### src/rtl/mem_arbiter_pkg.sv
// Shared types for the pmem line-port arbiter.
package mem_arbiter_pkg;

  localparam int ADDR_W_DEF = 16;
  localparam int LINE_W_DEF = 128;

  typedef logic [LINE_W_DEF-1:0] lc3b_line;

  typedef enum logic [1:0] {
    ARB_IDLE,
    ARB_SERVE_I,
    ARB_SERVE_D,
    ARB_DONE
  } arb_state_t;

  typedef enum logic {
    ARB_SRC_I,
    ARB_SRC_D
  } arb_src_t;

  typedef enum logic {
    ARB_OP_READ,
    ARB_OP_WRITE
  } arb_op_t;

  // Serving state for a given winner.
  function automatic arb_state_t serve_state(input arb_src_t src);
    return (src == ARB_SRC_D) ? ARB_SERVE_D : ARB_SERVE_I;
  endfunction

endpackage

### src/rtl/mem_arbiter_if.sv
// Cache-side and pmem-side signal bundle for mem_arbiter.
// slave  : the arbiter's view.
// master : the environment's view (both caches plus pmem).
interface mem_arbiter_if import mem_arbiter_pkg::*; #(
  parameter int ADDR_W = ADDR_W_DEF,
  parameter int LINE_W = LINE_W_DEF
);

  // I-cache miss path
  logic              i_read;
  logic [ADDR_W-1:0] i_address;
  logic [LINE_W-1:0] i_rdata;
  logic              i_resp;

  // D-cache miss / writeback path
  logic              d_read;
  logic              d_write;
  logic [ADDR_W-1:0] d_address;
  logic [LINE_W-1:0] d_wdata;
  logic [LINE_W-1:0] d_rdata;
  logic              d_resp;

  // physical memory line port
  logic              pmem_read;
  logic              pmem_write;
  logic [ADDR_W-1:0] pmem_address;
  logic [LINE_W-1:0] pmem_wdata;
  logic [LINE_W-1:0] pmem_rdata;
  logic              pmem_resp;

  logic              busy;

  modport slave (
    input  i_read, i_address, d_read, d_write, d_address, d_wdata,
           pmem_rdata, pmem_resp,
    output i_rdata, i_resp, d_rdata, d_resp,
           pmem_read, pmem_write, pmem_address, pmem_wdata, busy
  );

  modport master (
    output i_read, i_address, d_read, d_write, d_address, d_wdata,
           pmem_rdata, pmem_resp,
    input  i_rdata, i_resp, d_rdata, d_resp,
           pmem_read, pmem_write, pmem_address, pmem_wdata, busy
  );

endinterface

### src/rtl/mem_arbiter.sv
// Shares the single pmem line port between the I-cache and D-cache.
// One requester is granted at a time; its address/data/op are latched at
// grant and held until pmem_resp, after which a one-cycle DONE gap lets the
// requester drop its level before the next arbitration.
module mem_arbiter import mem_arbiter_pkg::*; #(
  parameter int ADDR_W = ADDR_W_DEF,
  parameter int LINE_W = LINE_W_DEF,
  parameter bit RR     = 1'b1
) (
  input  logic          clk,
  input  logic          reset,
  mem_arbiter_if.slave  bus
);

  arb_state_t        state, state_nx;
  arb_src_t          last_grant;
  arb_src_t          winner;
  arb_op_t           op_q;
  logic [ADDR_W-1:0] addr_q;
  logic [LINE_W-1:0] wdata_q;
  logic              req_i, req_d, grant;
  logic              serving;

  // Arbitration: D wins when alone, when fixed priority, or when I went last.
  always_comb begin
    req_i  = bus.i_read;
    req_d  = bus.d_read | bus.d_write;
    winner = ARB_SRC_I;
    grant  = 1'b0;
    if (req_d && (!req_i || !RR || last_grant == ARB_SRC_I)) begin
      winner = ARB_SRC_D;
      grant  = 1'b1;
    end else if (req_i) begin
      winner = ARB_SRC_I;
      grant  = 1'b1;
    end
  end

  // Next state and all outputs. Responses are gated by reset so a pmem_resp
  // arriving together with reset is dropped; strobes follow registered state.
  always_comb begin
    serving  = (state == ARB_SERVE_I) || (state == ARB_SERVE_D);
    state_nx = state;
    case (state)
      ARB_IDLE:    if (grant) state_nx = serve_state(winner);
      ARB_SERVE_I,
      ARB_SERVE_D: if (bus.pmem_resp) state_nx = ARB_DONE;
      ARB_DONE:    state_nx = ARB_IDLE;
      default:     state_nx = ARB_IDLE;
    endcase

    bus.pmem_read    = serving && (op_q == ARB_OP_READ);
    bus.pmem_write   = serving && (op_q == ARB_OP_WRITE);
    bus.pmem_address = addr_q;
    bus.pmem_wdata   = wdata_q;
    bus.i_resp       = reset && bus.pmem_resp && (state == ARB_SERVE_I);
    bus.d_resp       = reset && bus.pmem_resp && (state == ARB_SERVE_D);
    bus.i_rdata      = bus.pmem_rdata;
    bus.d_rdata      = bus.pmem_rdata;
    bus.busy         = (state != ARB_IDLE);
  end

  // FSM register plus grant-time latches; requester inputs are ignored
  // once a transaction is under way. d_write beats d_read so a writeback
  // always goes out ahead of the refill.
  always_ff @(posedge clk) begin
    if (!reset) begin
      state      <= ARB_IDLE;
      last_grant <= ARB_SRC_I;
      op_q       <= ARB_OP_READ;
      addr_q     <= '0;
      wdata_q    <= '0;
    end else begin
      state <= state_nx;
      if (state == ARB_IDLE && grant) begin
        last_grant <= winner;
        if (winner == ARB_SRC_D) begin
          addr_q  <= bus.d_address;
          wdata_q <= bus.d_wdata;
          op_q    <= bus.d_write ? ARB_OP_WRITE : ARB_OP_READ;
        end else begin
          addr_q  <= bus.i_address;
          op_q    <= ARB_OP_READ;
        end
      end
    end
  end

  // Port-level invariants.
  a_one_strobe: assert property (@(posedge clk) !(bus.pmem_read && bus.pmem_write));
  a_one_resp:   assert property (@(posedge clk) !(bus.i_resp && bus.d_resp));
  // Fires when a combined read+write request is granted and resolved to a write.
  c_rw_both:    cover property (@(posedge clk)
                  reset && state == ARB_IDLE && grant && winner == ARB_SRC_D &&
                  bus.d_read && bus.d_write);

endmodule

### src/flat_wrapper.sv
// flat-port wrapper written by rule: the top's interface ports become plain ports
module mem_arbiter_flat import mem_arbiter_pkg::*;
#(
  parameter int ADDR_W = ADDR_W_DEF,
  parameter int LINE_W = LINE_W_DEF,
  parameter bit RR     = 1'b1
)
  (clk, reset, bus_i_read, bus_i_address, bus_d_read, bus_d_write, bus_d_address, bus_d_wdata, bus_pmem_rdata, bus_pmem_resp, bus_i_rdata, bus_i_resp, bus_d_rdata, bus_d_resp, bus_pmem_read, bus_pmem_write, bus_pmem_address, bus_pmem_wdata, bus_busy);
  mem_arbiter_if #(.ADDR_W(ADDR_W), .LINE_W(LINE_W)) bus_i ();
  input  logic clk;
  input  logic reset;
  input wire logic [$bits(bus_i.i_read)-1:0] bus_i_read;
  input wire logic [$bits(bus_i.i_address)-1:0] bus_i_address;
  input wire logic [$bits(bus_i.d_read)-1:0] bus_d_read;
  input wire logic [$bits(bus_i.d_write)-1:0] bus_d_write;
  input wire logic [$bits(bus_i.d_address)-1:0] bus_d_address;
  input wire logic [$bits(bus_i.d_wdata)-1:0] bus_d_wdata;
  input wire logic [$bits(bus_i.pmem_rdata)-1:0] bus_pmem_rdata;
  input wire logic [$bits(bus_i.pmem_resp)-1:0] bus_pmem_resp;
  output wire logic [$bits(bus_i.i_rdata)-1:0] bus_i_rdata;
  output wire logic [$bits(bus_i.i_resp)-1:0] bus_i_resp;
  output wire logic [$bits(bus_i.d_rdata)-1:0] bus_d_rdata;
  output wire logic [$bits(bus_i.d_resp)-1:0] bus_d_resp;
  output wire logic [$bits(bus_i.pmem_read)-1:0] bus_pmem_read;
  output wire logic [$bits(bus_i.pmem_write)-1:0] bus_pmem_write;
  output wire logic [$bits(bus_i.pmem_address)-1:0] bus_pmem_address;
  output wire logic [$bits(bus_i.pmem_wdata)-1:0] bus_pmem_wdata;
  output wire logic [$bits(bus_i.busy)-1:0] bus_busy;
  assign bus_i.i_read = bus_i_read;
  assign bus_i.i_address = bus_i_address;
  assign bus_i.d_read = bus_d_read;
  assign bus_i.d_write = bus_d_write;
  assign bus_i.d_address = bus_d_address;
  assign bus_i.d_wdata = bus_d_wdata;
  assign bus_i.pmem_rdata = bus_pmem_rdata;
  assign bus_i.pmem_resp = bus_pmem_resp;
  assign bus_i_rdata = bus_i.i_rdata;
  assign bus_i_resp = bus_i.i_resp;
  assign bus_d_rdata = bus_i.d_rdata;
  assign bus_d_resp = bus_i.d_resp;
  assign bus_pmem_read = bus_i.pmem_read;
  assign bus_pmem_write = bus_i.pmem_write;
  assign bus_pmem_address = bus_i.pmem_address;
  assign bus_pmem_wdata = bus_i.pmem_wdata;
  assign bus_busy = bus_i.busy;
  mem_arbiter #(.ADDR_W(ADDR_W), .LINE_W(LINE_W), .RR(RR)) u_core (.clk(clk), .reset(reset), .bus(bus_i));
endmodule
### config.mk
export PLATFORM = ihp-sg13g2
export DESIGN_NAME = mem_arbiter_flat
export DESIGN_NICKNAME = d
export VERILOG_FILES = /design/src/rtl/mem_arbiter_pkg.sv /design/src/rtl/mem_arbiter_if.sv /design/src/rtl/mem_arbiter.sv /design/src/flat_wrapper.sv
export SDC_FILE = /design/constraint.sdc
export NUM_CORES = 1
export LEC_CHECK = 0
export ABC_AREA = 1
export BUFFER_PORTS_ARGS = -buffer_cell sg13g2_buf_2
export CAP_MARGIN = 20
export CORE_AREA = 22 22 215 218
export CTS_CLUSTER_SIZE = 4
export DETAILED_ROUTE_END_ITERATION = 10
export DIE_AREA = 0 0 237 240
export PLACE_DENSITY = 0.85
export SYNTH_ARGS = -nofsm -noshare
export SYNTH_HDL_FRONTEND = slang
export SYNTH_SLANG_ARGS = --single-unit
### constraint.sdc
create_clock -name clk -period 1.9 [get_ports clk]
set_input_delay 0.095 -clock clk [delete_from_list [all_inputs] [get_ports clk]]
set_output_delay 0.095 -clock clk [all_outputs]
set_load 0.02 [all_outputs]
==> flow_metrics.py, run 1 <==
metrics = {
    "clocking": {
        "numCtsBuffers": 49,
        "cts_tree": "built",
        "clk_path_buf_depth": 3,
        "cts_setup_buffers": 0,
        "clk_latency_ps": 370,
        "clk_pin_slew_ps": 30,
        "cts_root_buffer": "buf_8",
        "clock-sinks": 148,
        "htreeDepth": 5,
    },
    "worst_setup_path": {
        "crit_family": "buffers and inverters",
        "path_cells": "inv_4, nand2_2, a21oi_2, buf_1, buf_1, buf_2, o21ai_1, a21oi_1, dlygate4sd3_1, nor2_1",
        "path_max_fanout": 8,
        "reg2reg_to": "u_core.bus.pmem_address[0]$_SDFFE_PN0P_",
        "r2r-start": "u_core.state[0]$_SDFFE_PN0P_",
        "reg2regPathDepth": 10,
        "critical_path_class": "reg -> reg",
        "path_buf_inv": 5,
        "critPathLaunchType": "flip-flop",
        "cp_data_required_time_ps": 2140,
        "crit_slowest_cell": "dlygate4sd3_1",
        "endpoint_kind": "flip-flop",
        "crit_arrival_ps": 1950,
        "rrSetupSlack_ps": 190,
        "slowest_delay_ps": 380,
        "critPathMostFrequentCell": "buf_1",
    },
    "synth": {
        "synth_area_leaders": "dfrbpq_1 53%, buf_1 15%, o21ai_1 11%, a21oi_1 9.7%, inv_1 5.8%",
        "synth_area_um2": 13800,
        "syn_area_per_cell_um2": 14.4,
        "syn_inst": 957,
        "synth-seq-cells": 148,
        "yosysSeqAreaShare_pct": 52.5,
        "synth_top_area_share_pct": 52.5,
        "synth.largest_area_cell": "dfrbpq_1",
        "yosys.cell_types.count": 20,
        "yosys_warnings": 1,
    },
    "finish": {
        "design_area_um2": 20000,
        "final_cell_mix": "320 x buf_2, 162 x o21ai_1, 160 x inv_1, 160 x dlygate4sd3_1",
        "register_area_um2": 7250,
        "multi_input_area_um2": 3130,
        "drive_gt1_share_pct": 26.9,
        "fin_cells": 1411,
        "nFillCells": 1894,
        "nNetsFinal": 1695,
        "antennaDiodeCount": 0,
        "area_delta_synth_final_pct": 44.6,
        "final_common_cell": "buf_2",
    },
    "sta": {
        "timing_hold_violations_final": 0,
        "period_minus_slack_ps": 1710,
        "relSlewSlack_pct": 91.5,
        "max_freq_mhz": 585,
        "setup_tns_ps": 0,
        "grt_setup_unrepaired": "false",
        "period_share_pct": 90.0,
        "drv_fanout": 1,
        "slew_viol_final": 0,
        "worst_slew_pin_slew_ps": 214,
        "whs_ps": 17.5,
        "finClkSkew_ps": 9.29,
        "setup_viol": 0,
    },
    "route": {
        "drt_iter0_drc": 712,
        "first_pass_iters": 7,
        "vias": 8074,
        "wl_metal3_mm": 19.4,
        "wl_metal4_mm": 4.02,
        "drc": 0,
        "wl_per_cell_um": 33.1,
        "drtAntennaViolNets": 0,
        "wl_mm": 46.7,
        "wirelength_metal2_mm": 23.0,
        "viasPerCell": 5.72,
    },
    "floorplan": {
        "n_tap_cell": 0,
        "pin_count": 699,
        "initial_core_util_pct": 37.2,
        "core_um2": 37100,
        "die_x_um": 237,
        "die_y_um": 240,
        "rows": 51,
        "dieArea_um2": 56900,
    },
    "grt": {
        "grt_pass1_vias": 7874,
        "grtUsageTotal_pct": 10.5,
        "grt_overflow_total": 0,
        "grt_max_degree": 17,
        "grt_pass1_wl_mm": 65.6,
        "antenna_found_initial": 0,
    },
    "worst_hold_path": {
        "worstHoldPathCells": 5,
        "hp-start": "bus_i_address[13]",
        "holdPathEnd": "u_core.bus.pmem_address[13]$_SDFFE_PN0P_",
        "hp-class": "in -> reg",
    },
    "placed_design": {
        "place.gp.congestion": 0.566,
        "dp.final_hpwl_mm": 30.7,
        "dpl.cell_count": 1190,
        "place_area_um2": 15800,
        "port_buffers": 314,
    },
    "flow_run": {
        "timing.max_cap.violations": 0,
    },
    "outcome": {
        "status": "complete, but fails checks",
        "violations": "max-fanout violations",
    },
    "power_and_ir_drop": {
        "fin_total_pwr_mw": 13.8,
        "p_per_area_nw_per_um2": 692,
        "p_leak_nw": 1270,
        "vdd_drop_max_mv": 31.3,
    },
}
cell usage after synthesis (all sizes together):
library cell  number
a21oi            149
xnor2              1
nor2b              2
dfrbpq           148
nor4               2
tiehi              1
nor2              22
nand3              2
buf              310
o21ai            162
inv              150
nand2              8
cell families after synthesis:
family | after synthesis | share of synthesized area (%)
AO/OA/AOI/OAI | 311 | 20.5
XOR/XNOR | 1 | 0.105
buffers and inverters | 460 | 24.7
flip-flops | 148 | 52.5
other | 1 | 0.0526
AND/OR/NAND/NOR | 36 | 2.08
final cells by class:
type                            count  share of cell area, %
Multi-Input combinational cell    348                   15.7
Sequential cell                   148                   36.3
Clock inverter                     12                  0.327
Inverter                          150                   4.15
Tie cell                          148                   5.38
Clock buffer                       49                   7.54
Timing Repair Buffer              556                   30.6
state kept, by name, summed over array words and instances (netlist names):
name                     flops
u_core.op_q                  1
u_core.last_grant            1
u_core.state                 2
u_core.bus.pmem_address     16
u_core.bus.pmem_wdata      128
power by group:
| group | total (mW) | internal, mW | switching, mW |
|---|---|---|---|
| Combinational | 3.97 | 1.52 | 2.44 |
| Sequential | 6.12 | 5.70 | 0.418 |
| Clock | 3.72 | 2.52 | 1.20 |
| Total | 13.8 | 9.74 | 4.07 |
repair_timing:
action,CTS,global route
gates resized for setup,0,2
hold buffers,160,0
endpoints found under the hold margin,146,0
setup endpoints to repair,0,5
worst max-delay path by stage:
stage | start | endpoint | slack [ps] | cells past startpoint
detailed placement | bus_i_read | u_core.bus.pmem_wdata[108]$_SDFFE_PN0P_ | 540 | 9
global route | u_core.last_grant$_SDFFE_PN0P_ | u_core.bus.pmem_address[0]$_SDFFE_PN0P_ | 40 | 9
floorplan | u_core.state[1]$_SDFFE_PN0P_ | u_core.bus.pmem_wdata[10]$_SDFFE_PN0P_ | 840 | 10
CTS | u_core.last_grant$_SDFFE_PN0P_ | u_core.bus.pmem_address[15]$_SDFFE_PN0P_ | 180 | 9
global placement | u_core.last_grant$_SDFFE_PN0P_ | u_core.bus.pmem_address[0]$_SDFFE_PN0P_ | 590 | 8
finish | u_core.state[0]$_SDFFE_PN0P_ | u_core.bus.pmem_address[0]$_SDFFE_PN0P_ | 190 | 10
layer usage:
layer	up-vias	global-route usage, %	share of wire, %
Metal3	533	15.0	41
Metal1	3663	-	-
Metal4	8	2.42	8.6
Metal5	-	0.216	0.53
Metal2	3870	25.7	49
stage by stage:
step                      setup WS [ps]  util, %
final                               190     53.8
after global routing               42.1     53.8
after CTS                           184     53.8
after detailed placement            539     42.5
after global placement              592     42.5
after floorplan                     841        -
worst register-to-register path: cells and delay by family (launching register included):
family | cells | stage delay, ps
AO/OA/AOI/OAI | 3 | 250
buffers and inverters | 5 | 990
flip-flops | 1 | 230
AND/OR/NAND/NOR | 2 | 110
(Power assumes the default switching activity.)
==> inputs of run 2 (changes only) <==
CORE_AREA = 22 22 220 223   (was 22 22 215 218)
DIE_AREA = 0 0 242 245   (was 0 0 237 240)
RECOVER_POWER = 25   (was default)
clock period = 1.51 ns   (was 1.9 ns; I/O delays follow)
==> flow_metrics.py, run 2 (synthesis gave the netlist of run 1 again) <==
metrics = {
    "sta": {
        "finClkSkew_ps": 19.0,
        "worst_slew_pin_slew_ps": 186,
        "whs_ps": 73.2,
        "slew_viol_final": 0,
        "period_minus_slack_ps": 1430,
        "setup_tns_ps": 0,
        "fin_ws_ps": 83.0,
        "max_freq_mhz": 701,
        "grt_setup_unrepaired": "false",
        "drv_fanout": 1,
        "relSlewSlack_pct": 92.6,
        "timing_hold_violations_final": 0,
        "setup_viol": 0,
        "period_share_pct": 94.5,
    },
    "worst_setup_path": {
        "crit_slowest_cell": "dlygate4sd3_1",
        "rrSetupSlack_ps": 80,
        "critical_path_class": "reg -> reg",
        "cp_data_required_time_ps": 1750,
        "path_max_fanout": 8,
        "crit_family": "buffers and inverters",
        "slowest_delay_ps": 400,
        "path_cells": "nand2_1, nor2b_1, buf_1, buf_2, o21ai_1, a21oi_1, dlygate4sd3_1, nor2_1",
        "crit_arrival_ps": 1670,
        "path_buf_inv": 3,
        "endpoint_kind": "flip-flop",
        "critPathLaunchType": "flip-flop",
    },
    "power_and_ir_drop": {
        "p_leak_nw": 1390,
        "p_per_area_nw_per_um2": 864,
        "vdd_drop_max_mv": 24.3,
    },
    "finish": {
        "area_delta_synth_final_pct": 45.1,
        "fin_cells": 1417,
        "antennaDiodeCount": 0,
        "largest_reg_flops": 128,
        "drive_gt1_share_pct": 27.0,
        "nNetsFinal": 1701,
        "nFillCells": 1981,
        "final_cell_mix": "324 x buf_2, 162 x o21ai_1, 162 x dlygate4sd3_1, 160 x inv_1",
        "final_common_cell": "buf_2",
    },
    "placed_design": {
        "dp.final_hpwl_mm": 30.5,
        "dpl.cell_count": 1194,
        "pre_cts_slack_ps": 212,
        "port_buffers": 314,
        "place.gp.congestion": 0.596,
    },
    "grt": {
        "grt_overflow_total": 0,
        "antenna_found_initial": 0,
        "grt_pass1_vias": 8118,
        "grtUsageTotal_pct": 10.1,
        "grt_max_degree": 17,
        "grt_pass1_wl_mm": 66.7,
    },
    "route": {
        "drc": 0,
        "drtAntennaViolNets": 0,
        "wl_mm": 46.9,
        "wl_metal4_mm": 4.69,
        "vias": 8118,
        "drt_iter0_drc": 819,
        "first_pass_iters": 5,
        "wirelength_metal2_mm": 22.5,
        "wl_metal3_mm": 19.5,
        "wl_per_cell_um": 33.1,
        "viasPerCell": 5.73,
    },
    "clocking": {
        "numCtsBuffers": 49,
        "clk_pin_slew_ps": 30,
        "cts_setup_buffers": 0,
        "htreeDepth": 5,
        "cts_tree": "built",
        "cts_root_buffer": "buf_8",
        "clock-sinks": 148,
        "clk_latency_ps": 370,
        "clk_path_buf_depth": 3,
    },
    "floorplan": {
        "die_y_um": 245,
        "rows": 52,
        "dieArea_um2": 59300,
        "initial_core_util_pct": 35.5,
        "pin_count": 699,
        "n_tap_cell": 0,
        "die_x_um": 242,
        "core_um2": 38900,
    },
    "worst_hold_path": {
        "hp-class": "in -> reg",
    },
    "outcome": {
        "status": "complete, but fails checks",
        "violations": "max-fanout violations",
    },
    "flow_run": {
        "timing.max_cap.violations": 0,
    },
}
[run 2: changes by cell type in the layout (fill, tap and decap cells not counted), sizes merged]
cell	previous run	this run
buf	445	449
dlygate4sd3	160	162
[run 2: worst reg2reg max path: cells and delay by family, from the launching register on]
kind	cells	stage delay, ps
and+or+nand+nor	3	230
DFF	1	180
buffers and inverters	3	740
AOI/OAI and AO/OA	2	170
[run 2: final timing paths]
path,startpoint,to,cells after the start
worst max-delay path,u_core.last_grant$_SDFFE_PN0P_,u_core.bus.pmem_address[5]$_SDFFE_PN0P_,8
worst min-delay path,reset,u_core.bus.pmem_address[6]$_SDFFE_PN0P_,4
worst max register to register,u_core.last_grant$_SDFFE_PN0P_,u_core.bus.pmem_address[5]$_SDFFE_PN0P_,8
worst min register to register,u_core.bus.pmem_wdata[76]$_SDFFE_PN0P_,u_core.bus.pmem_wdata[76]$_SDFFE_PN0P_,2
[run 2: what timing repair did]
action	CTS	global route
hold buffers	162	0
hold endpoints to repair	147	0
gates resized for setup	0	4
setup endpoints to repair	0	3
[run 2: metal layers]
layer,track usage [%],part of all wire [%],vias to the layer above
Metal1,-,-,3664
Metal2,24.5,48,3829
Metal3,14.7,42,605
Metal4,2.30,10,20
Metal5,0.163,0.47,-
[run 2: cell type report]
| cell class | count | area [µm²] | share of cell area [%] |
|---|---|---|---|
| Clock inverter | 12 | 65.3 | 0.326 |
| Tie cell | 148 | 1070 | 5.36 |
| Timing Repair Buffer | 562 | 6180 | 30.8 |
| Inverter | 150 | 827 | 4.13 |
| Multi-Input combinational cell | 348 | 3130 | 15.6 |
| Sequential cell | 148 | 7250 | 36.2 |
| Clock buffer | 49 | 1500 | 7.51 |
[run 2: per-stage QoR]
| step | utilization [%] | area [µm²] | power (mW) |
|---|---|---|---|
| 2_1_floorplan | - | 14900 | 10.8 |
| 3_3_place_gp | 40.7 | 15800 | 11.9 |
| 3_5_place_dp | 40.7 | 15800 | 12.0 |
| 4_1_cts | 51.5 | 20000 | 17.0 |
| 5_1_grt | 51.5 | 20000 | 18.1 |
| 6_report | 51.5 | 20000 | 17.3 |
[run 2: where the power goes]
part           total, mW  switching [mW]  internal (mW)
sequential          7.70           0.526           7.17
clock               4.67            1.50           3.16
combinational       4.93            3.10           1.83
==> inputs of run 3 (changes only) <==
BUFFER_PORTS_ARGS = -buffer_cell sg13g2_buf_4   (was -buffer_cell sg13g2_buf_2)
MAX_ROUTING_LAYER = Metal4   (was default)
SKIP_LAST_GASP = 1   (was default)
==> flow_metrics.py, run 3 (synthesis gave the netlist of run 1 again) <==
metrics = {
    "floorplan": {
        "dieArea_um2": 59300,
        "initial_core_util_pct": 35.5,
        "die_y_um": 245,
        "rows": 52,
        "pin_count": 699,
        "core_um2": 38900,
        "n_tap_cell": 0,
        "die_x_um": 242,
    },
    "worst_setup_path": {
        "endpoint_kind": "flip-flop",
        "path_max_fanout": 8,
        "cp_data_required_time_ps": 1750,
        "r2r-start": "u_core.last_grant$_SDFFE_PN0P_",
        "reg2regPathDepth": 8,
        "reg2reg_to": "u_core.bus.pmem_address[2]$_SDFFE_PN0P_",
        "rrSetupSlack_ps": 120,
        "critPathLaunchType": "flip-flop",
        "crit_arrival_ps": 1640,
        "critical_path_class": "reg -> reg",
    },
    "outcome": {
        "violations": "max-fanout violations",
        "status": "complete, but fails checks",
    },
    "finish": {
        "final_cell_mix": "316 x buf_4, 165 x dlygate4sd3_1, 162 x o21ai_1, 160 x inv_1",
        "area_delta_synth_final_pct": 57.9,
        "nNetsFinal": 1706,
        "antennaDiodeCount": 0,
        "largest_reg_flops": 128,
        "final_common_cell": "buf_4",
        "nFillCells": 1829,
        "drive_gt1_share_pct": 26.7,
    },
    "power_and_ir_drop": {
        "p_leak_nw": 1330,
        "p_per_area_nw_per_um2": 835,
        "vdd_drop_max_mv": 19.2,
    },
    "placed_design": {
        "place.gp.congestion": 0.745,
        "port_buffers": 314,
        "dp.final_hpwl_mm": 32.0,
        "pre_cts_slack_ps": 236,
    },
    "sta": {
        "relSlewSlack_pct": 91.3,
        "grt_setup_unrepaired": "false",
        "timing_hold_violations_final": 0,
        "period_minus_slack_ps": 1390,
        "setup_tns_ps": 0,
        "max_freq_mhz": 717,
        "slew_viol_final": 0,
        "setup_viol": 0,
        "worst_slew_pin_slew_ps": 218,
        "finClkSkew_ps": 14.0,
        "period_share_pct": 92.4,
        "fin_ws_ps": 115,
        "drv_fanout": 1,
    },
    "route": {
        "drc": 0,
        "viasPerCell": 5.75,
        "wl_per_cell_um": 34.5,
        "drt_iter0_drc": 774,
        "wl_mm": 49.1,
        "first_pass_iters": 5,
        "drtAntennaViolNets": 0,
        "vias": 8178,
    },
    "worst_hold_path": {
        "hp-class": "in -> out",
        "hp-start": "bus_pmem_rdata[28]",
        "holdPathEnd": "bus_d_rdata[28]",
        "worstHoldPathCells": 0,
    },
    "clocking": {
        "clk_path_buf_depth": 3,
        "cts_tree": "built",
        "clock-sinks": 148,
        "htreeDepth": 5,
        "numCtsBuffers": 49,
        "cts_root_buffer": "buf_8",
        "clk_latency_ps": 370,
        "clk_pin_slew_ps": 30,
    },
    "grt": {
        "grt_pass1_wl_mm": 70.7,
        "grt_overflow_total": 0,
        "antenna_found_initial": 0,
        "grt_max_degree": 17,
        "grt_pass1_vias": 8310,
        "grtUsageTotal_pct": 14.7,
    },
    "flow_run": {
        "timing.max_cap.violations": 0,
    },
}
## run 3: layout make-up
cell class / count / area [µm²] / share of cell area [%]
tie: 148 / 1070 / 4.93
timing repair buffer: 567 / 7930 / 36.4
inverter: 150 / 827 / 3.80
clock buffer: 49 / 1500 / 6.90
sequential: 148 / 7250 / 33.3
multi-input combinational: 348 / 3130 / 14.4
clock inverter: 12 / 65.3 / 0.300
## run 3: through the flow
step | total power [mW] | cells | utilization [%] | hold slack (ps) | cell area (µm²)
4_1_cts | 17.9 | 1422 | 56.0 | 133 | 21800
6_report | 18.2 | 1422 | 56.0 | 151 | 21800
5_1_grt | 18.9 | 1422 | 56.0 | 151 | 21800
3_3_place_gp | 12.6 | 1196 | 45.0 | 151 | 17500
2_1_floorplan | 10.8 | 1104 | - | 193 | 14900
3_5_place_dp | 12.8 | 1196 | 45.0 | 151 | 17500
## run 3: routing by layer
layer   part of all wire [%]  routed length (µm)  vias up  track usage, %
Metal5                     0                   0        -               -
Metal4                   7.4                3640        0            1.81
Metal3                    42               20500      533            15.4
Metal2                    51               24900     3968            26.7
Metal1                     -                   -     3677               -
## run 3: worst max path at each step
stage	from	cells after the start	endpoint	slack (ps)
4_1_cts	u_core.state[1]$_SDFFE_PN0P_	9	u_core.bus.pmem_address[11]$_SDFFE_PN0P_	50
3_3_place_gp	u_core.state[1]$_SDFFE_PN0P_	9	u_core.bus.pmem_address[4]$_SDFFE_PN0P_	300
3_5_place_dp	u_core.state[1]$_SDFFE_PN0P_	9	u_core.bus.pmem_address[1]$_SDFFE_PN0P_	240
2_1_floorplan	u_core.state[1]$_SDFFE_PN0P_	10	u_core.bus.pmem_wdata[10]$_SDFFE_PN0P_	450
5_1_grt	u_core.state[0]$_SDFFE_PN0P_	10	u_core.state[1]$_SDFFE_PN0P_	10
6_report	u_core.last_grant$_SDFFE_PN0P_	8	u_core.bus.pmem_address[2]$_SDFFE_PN0P_	120
## run 3: what timing repair did
item / CTS / global route
setup endpoints to repair: 0 / 8
hold buffers: 165 / 0
resized for setup: 0 / 7
setup buffers: 0 / 0
hold endpoints to repair: 148 / 0
## run 3: where the power goes
group | switching (mW) | internal, mW
Clock | 1.52 | 3.17
Combinational | 3.21 | 2.52
Sequential | 0.592 | 7.18
Total | 5.33 | 12.9
## run 3: critical path, cell delays in order, from the launching register on
cell and delay, ps:
dfrbpq_1 170, nand2_1 40, nor2b_1 160, buf_2 170, buf_2 150, o21ai_1 80, a21oi_1 70, dlygate4sd3_1 380
nor2_1 40
